File: src/rtl/mmio_serial_led_if.sv
// CPU data-memory bus as seen by the serial LED register block.
// The CPU side drives the address and write strobe; the peripheral returns combinational read data.
interface mmio_serial_led_if;
    logic [31:0] rw_addr;
    logic [31:0] w_data;
    logic        w_en;
    logic [31:0] r_data;
    logic        r_hit;

    modport master (
        output rw_addr,
        output w_data,
        output w_en,
        input  r_data,
        input  r_hit
    );

    modport slave (
        input  rw_addr,
        input  w_data,
        input  w_en,
        output r_data,
        output r_hit
    );
endinterface

File: src/rtl/mmio_serial_led.sv
// Memory-mapped serial LED peripheral: FIFO-buffered words shifted out MSB-first with an idle gap.
// Define MMIO_SERIAL_LED_IRQ_EN to build the completion interrupt (irq_en bit and done flag).
module mmio_serial_led #(
    parameter logic [31:0] BASE_ADDR  = 32'h0000_03F0,
    parameter int          DATA_W     = 8,
    parameter int          FIFO_DEPTH = 4,
    parameter int          BIT_CYCLES = 4,
    parameter int          GAP_CYCLES = 8
) (
    input  logic              clock,
    input  logic              reset,
    mmio_serial_led_if.slave  bus,
    output logic              ser_out,
    output logic              ser_active,
    output logic [DATA_W-1:0] out_data,
    output logic              irq
);
    localparam int AW = (FIFO_DEPTH > 1) ? $clog2(FIFO_DEPTH) : 1;
    localparam int CW = AW + 1;
    localparam int BW = (DATA_W > 1) ? $clog2(DATA_W) : 1;
    localparam int DW = (BIT_CYCLES > 1) ? $clog2(BIT_CYCLES) : 1;
    localparam int GW = (GAP_CYCLES > 1) ? $clog2(GAP_CYCLES) : 1;

    localparam logic [1:0] ST_IDLE  = 2'd0;
    localparam logic [1:0] ST_SHIFT = 2'd1;
    localparam logic [1:0] ST_GAP   = 2'd2;

    logic [DATA_W-1:0] fifo_mem [FIFO_DEPTH];
    logic [AW-1:0]     wr_ptr_reg;
    logic [AW-1:0]     rd_ptr_reg;
    logic [CW-1:0]     count_reg;

    logic [1:0]        state_reg;
    logic [DATA_W-1:0] shreg_reg;
    logic [DATA_W-1:0] word_reg;
    logic [DW-1:0]     div_reg;
    logic [BW-1:0]     bit_reg;
    logic [GW-1:0]     gap_reg;

    logic              enable_reg;
    logic              overflow_reg;
    logic              irq_en_bit;

    logic data_sel, status_sel, ctrl_sel;
    logic data_wr, ctrl_wr;
    logic empty, full, push, pop, busy;
    logic bit_done, word_done, gap_done;
    logic [DATA_W-1:0] head_word;
    logic unused_bus;

    assign data_sel   = (bus.rw_addr == BASE_ADDR);
    assign status_sel = (bus.rw_addr == BASE_ADDR + 32'd4);
    assign ctrl_sel   = (bus.rw_addr == BASE_ADDR + 32'd8);
    assign data_wr    = bus.w_en && data_sel;
    assign ctrl_wr    = bus.w_en && ctrl_sel;
    assign unused_bus = ^bus.w_data;

    assign empty     = (count_reg == '0);
    assign full      = (count_reg == CW'(FIFO_DEPTH));
    assign busy      = (state_reg != ST_IDLE);
    // A full FIFO rejects the push even when the engine pops in the same cycle.
    assign push      = data_wr && !full;
    assign pop       = (state_reg == ST_IDLE) && enable_reg && !empty;
    assign head_word = fifo_mem[rd_ptr_reg];

    assign bit_done  = (state_reg == ST_SHIFT) && (div_reg == DW'(BIT_CYCLES - 1));
    assign word_done = bit_done && (bit_reg == BW'(DATA_W - 1));
    assign gap_done  = (state_reg == ST_GAP) && (gap_reg == GW'(GAP_CYCLES - 1));

    assign ser_active = (state_reg == ST_SHIFT);
    assign ser_out    = (state_reg == ST_SHIFT) && shreg_reg[DATA_W-1];

    // Storage carries no reset so it maps onto plain RAM.
    always_ff @(posedge clock) begin
        if (push)
            fifo_mem[wr_ptr_reg] <= bus.w_data[DATA_W-1:0];
    end

    always_ff @(posedge clock or posedge reset) begin
        if (reset) begin
            wr_ptr_reg <= '0;
            rd_ptr_reg <= '0;
            count_reg  <= '0;
        end else begin
            if (push)
                wr_ptr_reg <= wr_ptr_reg + AW'(1);
            if (pop)
                rd_ptr_reg <= rd_ptr_reg + AW'(1);
            case ({push, pop})
                2'b10:   count_reg <= count_reg + CW'(1);
                2'b01:   count_reg <= count_reg - CW'(1);
                default: count_reg <= count_reg;
            endcase
        end
    end

    always_ff @(posedge clock or posedge reset) begin
        if (reset) begin
            enable_reg   <= 1'b0;
            overflow_reg <= 1'b0;
        end else begin
            if (ctrl_wr)
                enable_reg <= bus.w_data[0];
            if (data_wr && full)
                overflow_reg <= 1'b1;
            else if (ctrl_wr && bus.w_data[1])
                overflow_reg <= 1'b0;
        end
    end

    always_ff @(posedge clock or posedge reset) begin
        if (reset) begin
            state_reg <= ST_IDLE;
            shreg_reg <= '0;
            word_reg  <= '0;
            div_reg   <= '0;
            bit_reg   <= '0;
            gap_reg   <= '0;
            out_data  <= '0;
        end else begin
            case (state_reg)
                ST_IDLE: begin
                    if (pop) begin
                        shreg_reg <= head_word;
                        word_reg  <= head_word;
                        div_reg   <= '0;
                        bit_reg   <= '0;
                        state_reg <= ST_SHIFT;
                    end
                end
                ST_SHIFT: begin
                    if (bit_done) begin
                        div_reg <= '0;
                        if (word_done) begin
                            out_data  <= word_reg;
                            gap_reg   <= '0;
                            state_reg <= ST_GAP;
                        end else begin
                            shreg_reg <= shreg_reg << 1;
                            bit_reg   <= bit_reg + BW'(1);
                        end
                    end else begin
                        div_reg <= div_reg + DW'(1);
                    end
                end
                ST_GAP: begin
                    if (gap_done)
                        state_reg <= ST_IDLE;
                    else
                        gap_reg <= gap_reg + GW'(1);
                end
                default: state_reg <= ST_IDLE;
            endcase
        end
    end

`ifdef MMIO_SERIAL_LED_IRQ_EN
    logic irq_en_reg;
    logic done_reg;
    logic irq_reg;

    // A new DATA write means software has more work queued, so it retires the done flag.
    always_ff @(posedge clock or posedge reset) begin
        if (reset) begin
            irq_en_reg <= 1'b0;
            done_reg   <= 1'b0;
            irq_reg    <= 1'b0;
        end else begin
            if (ctrl_wr)
                irq_en_reg <= bus.w_data[2];
            if (data_wr)
                done_reg <= 1'b0;
            else if (gap_done)
                done_reg <= 1'b1;
            irq_reg <= irq_en_reg && enable_reg && empty && (state_reg == ST_IDLE) && done_reg;
        end
    end

    assign irq_en_bit = irq_en_reg;
    assign irq        = irq_reg;
`else
    assign irq_en_bit = 1'b0;
    assign irq        = 1'b0;
`endif

    logic [31:0] status_word;
    logic [31:0] ctrl_word;

    assign status_word = {16'b0, 8'(count_reg), 4'b0, overflow_reg, full, empty, busy};
    assign ctrl_word   = {29'b0, irq_en_bit, 1'b0, enable_reg};

    assign bus.r_hit  = status_sel || ctrl_sel;
    assign bus.r_data = status_sel ? status_word :
                        ctrl_sel   ? ctrl_word   : 32'b0;
endmodule

File: src/flat_wrapper.sv
// flat-port wrapper written by rule: the top's interface ports become plain ports
module mmio_serial_led_flat 
#(
    parameter logic [31:0] BASE_ADDR  = 32'h0000_03F0,
    parameter int          DATA_W     = 8,
    parameter int          FIFO_DEPTH = 4,
    parameter int          BIT_CYCLES = 4,
    parameter int          GAP_CYCLES = 8
)
  (clock, reset, ser_out, ser_active, out_data, irq, bus_rw_addr, bus_w_data, bus_w_en, bus_r_data, bus_r_hit);
  mmio_serial_led_if bus_i ();
  input  logic clock;
  input  logic reset;
  output logic ser_out;
  output logic ser_active;
  output logic [DATA_W-1:0] out_data;
  output logic irq;
  input wire logic [$bits(bus_i.rw_addr)-1:0] bus_rw_addr;
  input wire logic [$bits(bus_i.w_data)-1:0] bus_w_data;
  input wire logic [$bits(bus_i.w_en)-1:0] bus_w_en;
  output wire logic [$bits(bus_i.r_data)-1:0] bus_r_data;
  output wire logic [$bits(bus_i.r_hit)-1:0] bus_r_hit;
  assign bus_i.rw_addr = bus_rw_addr;
  assign bus_i.w_data = bus_w_data;
  assign bus_i.w_en = bus_w_en;
  assign bus_r_data = bus_i.r_data;
  assign bus_r_hit = bus_i.r_hit;
  mmio_serial_led #(.BASE_ADDR(BASE_ADDR), .DATA_W(DATA_W), .FIFO_DEPTH(FIFO_DEPTH), .BIT_CYCLES(BIT_CYCLES), .GAP_CYCLES(GAP_CYCLES)) u_core (.clock(clock), .reset(reset), .bus(bus_i), .ser_out(ser_out), .ser_active(ser_active), .out_data(out_data), .irq(irq));
endmodule
File: config.mk
export PLATFORM = ihp-sg13g2
export DESIGN_NAME = mmio_serial_led_flat
export DESIGN_NICKNAME = d
export VERILOG_FILES = /design/src/rtl/mmio_serial_led_if.sv /design/src/rtl/mmio_serial_led.sv /design/src/flat_wrapper.sv
export SDC_FILE = /design/constraint.sdc
export NUM_CORES = 1
export LEC_CHECK = 0
export BUFFER_PORTS_ARGS = -buffer_cell sg13g2_buf_4
export CORE_ASPECT_RATIO = 0.8
export CORE_UTILIZATION = 24
export DETAILED_ROUTE_END_ITERATION = 6
export SYNTH_ARGS = -nofsm -noshare
export SYNTH_HDL_FRONTEND = slang
export SYNTH_SLANG_ARGS = --single-unit
export TNS_END_PERCENT = 5
File: constraint.sdc
create_clock -name clock -period 1.2 [get_ports clock]
set_input_delay 0.12 -clock clock [delete_from_list [all_inputs] [get_ports clock]]
set_output_delay 0.12 -clock clock [all_outputs]
set_load 0.01 [all_outputs]
==> flow_summary.toml, run 1 <==
[status]
outcome = "complete, but fails checks"
violations = "fanout limit, setup timing"

[clocking]
clock_latency_ns = 0.29
cts_tree = "done"
clockBufferDepth = 2
numClockSinks = 75
cts_root_buf = "buf_8"
clkTransAtPathRegs_ns = 0.03
numCtsBuffers = 17
cts_hold_buf = 0
cts-htree-levels = 4

[yosys]
synth.most_common_cell = "dfrbpq_1"
synth_cell_types = 34
avgSynthCellArea_um2 = 21.74
synth_ff_type = "dfrbpq_1"
synth_cells = 303
syn-cell-area_um2 = 6588
synthTopCellsByArea = "dfrbpq_1 56%, mux2_1 17%, mux4_1 4.6%"
yosys-top-cells-count = "75 x dfrbpq_1, 63 x mux2_1, 33 x buf_1"
ys_seq_area_frac = 0.5577
yosysTopAreaCellShare = 0.5577
synth_top_cell_by_area = "dfrbpq_1"
synth-seq-cells = 75
ys.warnings.count = 1

[route]
via_count = 2428
drtPass1Iterations = 4
wl_per_cell_um = 27.07
ant_nets = 0
drc = 0
finalWirelength_um = 11750
drt-initial-drc-count = 103
vias_per_cell = 5.594

[global_routing]
metal2_usage = 0.1011
use_metal3 = 0.06418
track_usage = 0.04039
use_metal4 = 0
top_usage_layer = "Metal2"
grt_max_degree = 17
antenna_found_initial = 0
grt_pass1_vias = 2723
overflow = 0
grt_pass1_wl_um = 18370

[sta]
tightestPinTransition_ns = 0.2614
fin_crit_ns = 1.207
timing.slew.headroom = 0.8958
finalCritPeriodShare = 1.006
drv_fanout = 1
finalHoldViolCount = 0
slew_viol_final = 0
finalSetupViolCount = 2
layout_setup_ws_ns = -0.006957
clock.fmax_mhz = 828.5
rsz0062_at_grt = "true"
holdWs_ns = 0.03404
finClkSkew_ns = 0.003211

[hold_path]
min_from = "bus_w_data[7]"
hp-class = "input pin to flop"
holdPathStages = 2
hold_end = "u_core.fifo_mem[3][7]$_DFFE_PP_"

[pwr]
power.density_nw_per_um2 = 725.3
ir_worst_vdd_uv = 6529
total_leakage_power_nw = 1183

[die]
coreArea_um2 = 26540
die_h_um = 183.2
rows = 38
die_w_um = 220.2
io-pin-count = 111
start_util = 0.2482
tap_cells = 0
die-area_um2 = 40340

[worst_setup_path]
reg2reg_depth = 6
crit_fanout = 6
worstReg2RegStart = "u_core.count_reg[0]$_DFFE_PP0P_"
crit_type = "input pin to output port"
start_kind = "input pin"
arrival_ns = 1.09
rrSetupSlack_ns = 0.07
crit_required_ns = 1.08
rr_endpoint = "u_core.shreg_reg[4]$_DFFE_PP0P_"
critPathCaptureType = "output port"

[final_layout]
regMostFlops = "u_core.fifo_mem"
num_antenna_cells = 0
n_fill_cell = 1654
ff_latch_area_um2 = 3676
multiInputGateArea_um2 = 2562
drive_gt1_frac = 0.2442
nets = 498
areaGrowthSynthToFinish_pct = 32.33
utilization = 0.3284
largest_reg_flops = 32

[placement]
hpwl_um = 9403
gp_congestion = 0.4589
io_buffers = 60

[run]
drv_cap = 0
## worst max-delay path: stages
cell,delay (ns)
buf_4,0.06
nor4_2,0.14
and4_1,0.18
buf_2,0.08
and3_2,0.18
and2_2,0.13
and2_1,0.10
buf_4,0.09
## layer usage
layer   vias to the layer above  wire (µm)
Metal1                     1326          -
Metal2                     1083       6876
Metal3                       19       4829
Metal4                        0         44
Metal5                        -          0
## how the worst max path moves through the flow
stage | startpoint | end | cells past startpoint
after floorplan | bus_rw_addr[10] | u_core.fifo_mem[1][0]$_DFFE_PP_ | 7
after global placement | bus_rw_addr[10] | u_core.fifo_mem[1][4]$_DFFE_PP_ | 7
after detailed placement | bus_rw_addr[29] | u_core.fifo_mem[2][5]$_DFFE_PP_ | 7
after CTS | bus_rw_addr[10] | bus_r_data[10] | 8
after global routing | bus_rw_addr[15] | bus_r_data[2] | 9
final | bus_rw_addr[30] | bus_r_data[3] | 8
## cells by family (layout without fill, tap and decap cells)
logic type | Yosys count | in the layout | share of synthesized area
compound gates | 28 | 28 | 0.04378
xor+xnor | 4 | 4 | 0.008813
buf+inv | 50 | 125 | 0.05921
flops | 75 | 75 | 0.5577
mux | 71 | 71 | 0.2198
other cells | 2 | 58 | 0.002203
simple gates | 73 | 73 | 0.1085
## through the flow
| stage | setup WS [ns] | setup TNS [ns] | area [µm²] | power [mW] | instances |
|---|---|---|---|---|---|
| 3_5_place_dp | -0.1440 | -4.698 | 7844 | 3.544 | 410 |
| 5_1_grt | -0.06696 | -0.4214 | 8718 | 6.478 | 434 |
| 2_1_floorplan | -0.007338 | -0.1192 | 6995 | 3.465 | 359 |
| 4_1_cts | -0.0007490 | -0.0007490 | 8671 | 6.365 | 433 |
| 6_report | -0.006957 | -0.007832 | 8718 | 6.324 | 434 |
| 3_3_place_gp | -0.09617 | -3.364 | 7844 | 3.541 | 410 |
## timing repair
action / in CTS / in global routing
setup endpoints to repair: 10 / 57
gates resized for setup: 6 / 10
pin swaps: 2 / 4
setup buffers: 2 / 1
## layout by cell type, fill, tap and decap left out, types with 6 or more instances in the layout
cell and instances:
dfrbpq_1 74, buf_4 66, mux2_1 63, tiehi 32, tielo 26, inv_1 16
buf_16 16, buf_1 16, nor2_1 11, o21ai_1 10, nand3_1 9, nand2b_1 8
mux4_1 8, nand4_1 7, a21oi_1 7, a21o_1 7, buf_2 6
## layout make-up
cell class	instances	area share
repair buffers	92	0.1403
flip-flops and latches	75	0.4216
inverters	11	0.006868
clock inverters	5	0.003122
tie cells	58	0.04828
multi-input cells	176	0.2939
clock buffers	17	0.08595
## power by group
group	switching, mW	internal (mW)	total [mW]
Sequential	0.000000127	3.37	3.37
Clock	0.794	2.00	2.80
Combinational	0.0782	0.0781	0.156
Note: power is estimated with default switching activity, not from simulation.
==> run 2: changes to the inputs <==
--- a/config.mk
+++ b/config.mk
@@ -9,6 +9,7 @@
 export CORE_ASPECT_RATIO = 0.8
 export CORE_UTILIZATION = 24
 export DETAILED_ROUTE_END_ITERATION = 6
+export HOLD_SLACK_MARGIN = 0.05
 export SYNTH_ARGS = -nofsm -noshare
 export SYNTH_HDL_FRONTEND = slang
 export SYNTH_SLANG_ARGS = --single-unit
==> run 2 against run 1 <==
Critical endpoint unchanged. Largest power group unchanged. Final cell count is 2.1% higher. Sequential cell count stayed put. Utilization is 0.64 points higher. Via count is 0.91% higher. The run still ends with fanout limit, setup timing unresolved. Highest routed layer unchanged.
==> flow_summary.toml, run 2 (same netlist as run 1, synthesis figures left out) <==
[die]
tap_cells = 0
io-pin-count = 111
start_util = 0.2482
die_h_um = 183.2
coreArea_um2 = 26540
rows = 38
die_w_um = 220.2
die-area_um2 = 40340

[sta]
finalHoldViolCount = 0
finClkSkew_ns = 0.003624
rsz0062_at_grt = "true"
tightestPinTransition_ns = 0.2601
clock.fmax_mhz = 827.5
fin_crit_ns = 1.208
finalCritPeriodShare = 1.007
drv_fanout = 1
finalSetupViolCount = 2
slew_viol_final = 0
layout_setup_ws_ns = -0.008484
timing.slew.headroom = 0.8963

[final_layout]
n_fill_cell = 1647
ff_latch_area_um2 = 3676
fin_cells = 443
num_antenna_cells = 0
drive_gt1_frac = 0.2393
nets = 507
areaGrowthSynthToFinish_pct = 34.89
largest_reg_flops = 32
final_cell_mix = "74 x dfrbpq_1, 65 x buf_4, 63 x mux2_1"
multiInputGateArea_um2 = 2562
layout_commonest_cell = "dfrbpq_1"
regMostFlops = "u_core.fifo_mem"
utilization = 0.3348
final_area_um2 = 8887

[route]
via_count = 2450
drc = 0
ant_nets = 0
finalWirelength_um = 11910
vias_per_cell = 5.530
drt-initial-drc-count = 128
wl_per_cell_um = 26.88
drtPass1Iterations = 4

[status]
outcome = "complete, but fails checks"
violations = "fanout limit, setup timing"

[clocking]
cts-htree-levels = 4
numClockSinks = 75
cts_root_buf = "buf_8"
cts_tree = "done"
clockBufferDepth = 2
clkTransAtPathRegs_ns = 0.03
numCtsBuffers = 17
clock_latency_ns = 0.29

[worst_setup_path]
crit_required_ns = 1.08
crit_type = "input pin to output port"
rrSetupSlack_ns = 0.07
slowest_stage = "and4_1"
critPathCaptureType = "output port"
reg2reg_depth = 6
crit_fanout = 6
slowest_delay_ns = 0.18
arrival_ns = 1.09
start_kind = "input pin"
cp_cell_sequence = "buf_16, nor4_2, and4_1, buf_2, and3_2, and2_2, and2_1, buf_4"

[run]
drv_cap = 0

[placement]
place_inst = 410
io_buffers = 60
hpwl_um = 9403
gp_congestion = 0.4589
placed_area_um2 = 7844

[global_routing]
grt_max_degree = 17
overflow = 0
antenna_found_initial = 0
grt_pass1_wl_um = 18510
track_usage = 0.04063
grt_pass1_vias = 2766

[pwr]
clkPwrFrac = 0.441
total_leakage_power_nw = 1176
switching_share = 0.1380
internal_power_mw = 5.468
combPwrFrac = 0.028
ir_worst_vdd_uv = 6523
power_frac_seq = 0.531
switching_power_uw = 875.9
power.density_nw_per_um2 = 714.0

[hold_path]
hp-class = "input pin to flop"
holdPathStages = 3
[run 2: worst max-delay path, delay by kind of cell]
kind                   cells  cell delay [ns]
AND/OR/NAND/NOR            5             0.73
buffers and inverters      3             0.23
[run 2: metrics by stage]
step / power (mW) / setup TNS [ns] / hold WS, ns / worst slack (ns)
floorplan: 3.465 / -0.1192 / 0.2512 / -0.007338
global placement: 3.541 / -3.364 / 0.2933 / -0.09617
detailed placement: 3.544 / -4.698 / 0.3032 / -0.1440
CTS: 6.384 / -0.0007490 / 0.07478 / -0.0007490
global route: 6.502 / -0.4291 / 0.08436 / -0.06790
finish: 6.345 / -0.01074 / 0.09248 / -0.008484
[run 2: area by class of cell]
class	count	area share
Tie cell	58	0.04737
Timing Repair Buffer	101	0.1566
Multi-Input combinational cell	176	0.2883
Inverter	11	0.006737
Sequential cell	75	0.4136
Clock buffer	17	0.08432
Clock inverter	5	0.003062
[run 2: path summary, 6_finish.rpt]
kind                                                 start                         endpoint
min                                               bus_w_en    u_core.enable_reg$_DFFE_PP0P_
max in group asynchronous                            reset   u_core.out_data[6]$_DFFE_PP0P_
max                                         bus_rw_addr[0]                    bus_r_data[3]
min in group asynchronous                            reset    u_core.div_reg[1]$_DFFE_PP0P_
min reg2reg                u_core.shreg_reg[0]$_DFFE_PP0P_  u_core.shreg_reg[0]$_DFFE_PP0P_
max reg2reg                u_core.count_reg[0]$_DFFE_PP0P_  u_core.shreg_reg[4]$_DFFE_PP0P_
[run 2: what timing repair did]
item                                   CTS  global route
hold buffers                             8             0
setup endpoints to repair               10            57
setup buffers                            2             2
pin swaps                                2             5
gates resized for setup                  6            12
endpoints found under the hold margin   33             0
[run 2: layer usage]
metal   routed length [µm]  GRT usage
Metal5                   0          0
Metal4                  49          0
Metal3                4846    0.06401
Metal2                7012     0.1024
[run 2: power by group through the flow]
| stage | Clock, mW | Sequential, mW | Combinational [mW] |
|---|---|---|---|
| detailed placement | 0 | 3.40 | 0.146 |
| CTS | 2.85 | 3.37 | 0.167 |
| finish | 2.80 | 3.37 | 0.179 |
| floorplan | 0 | 3.40 | 0.0653 |
| global route | 2.94 | 3.37 | 0.194 |
| global placement | 0 | 3.40 | 0.143 |
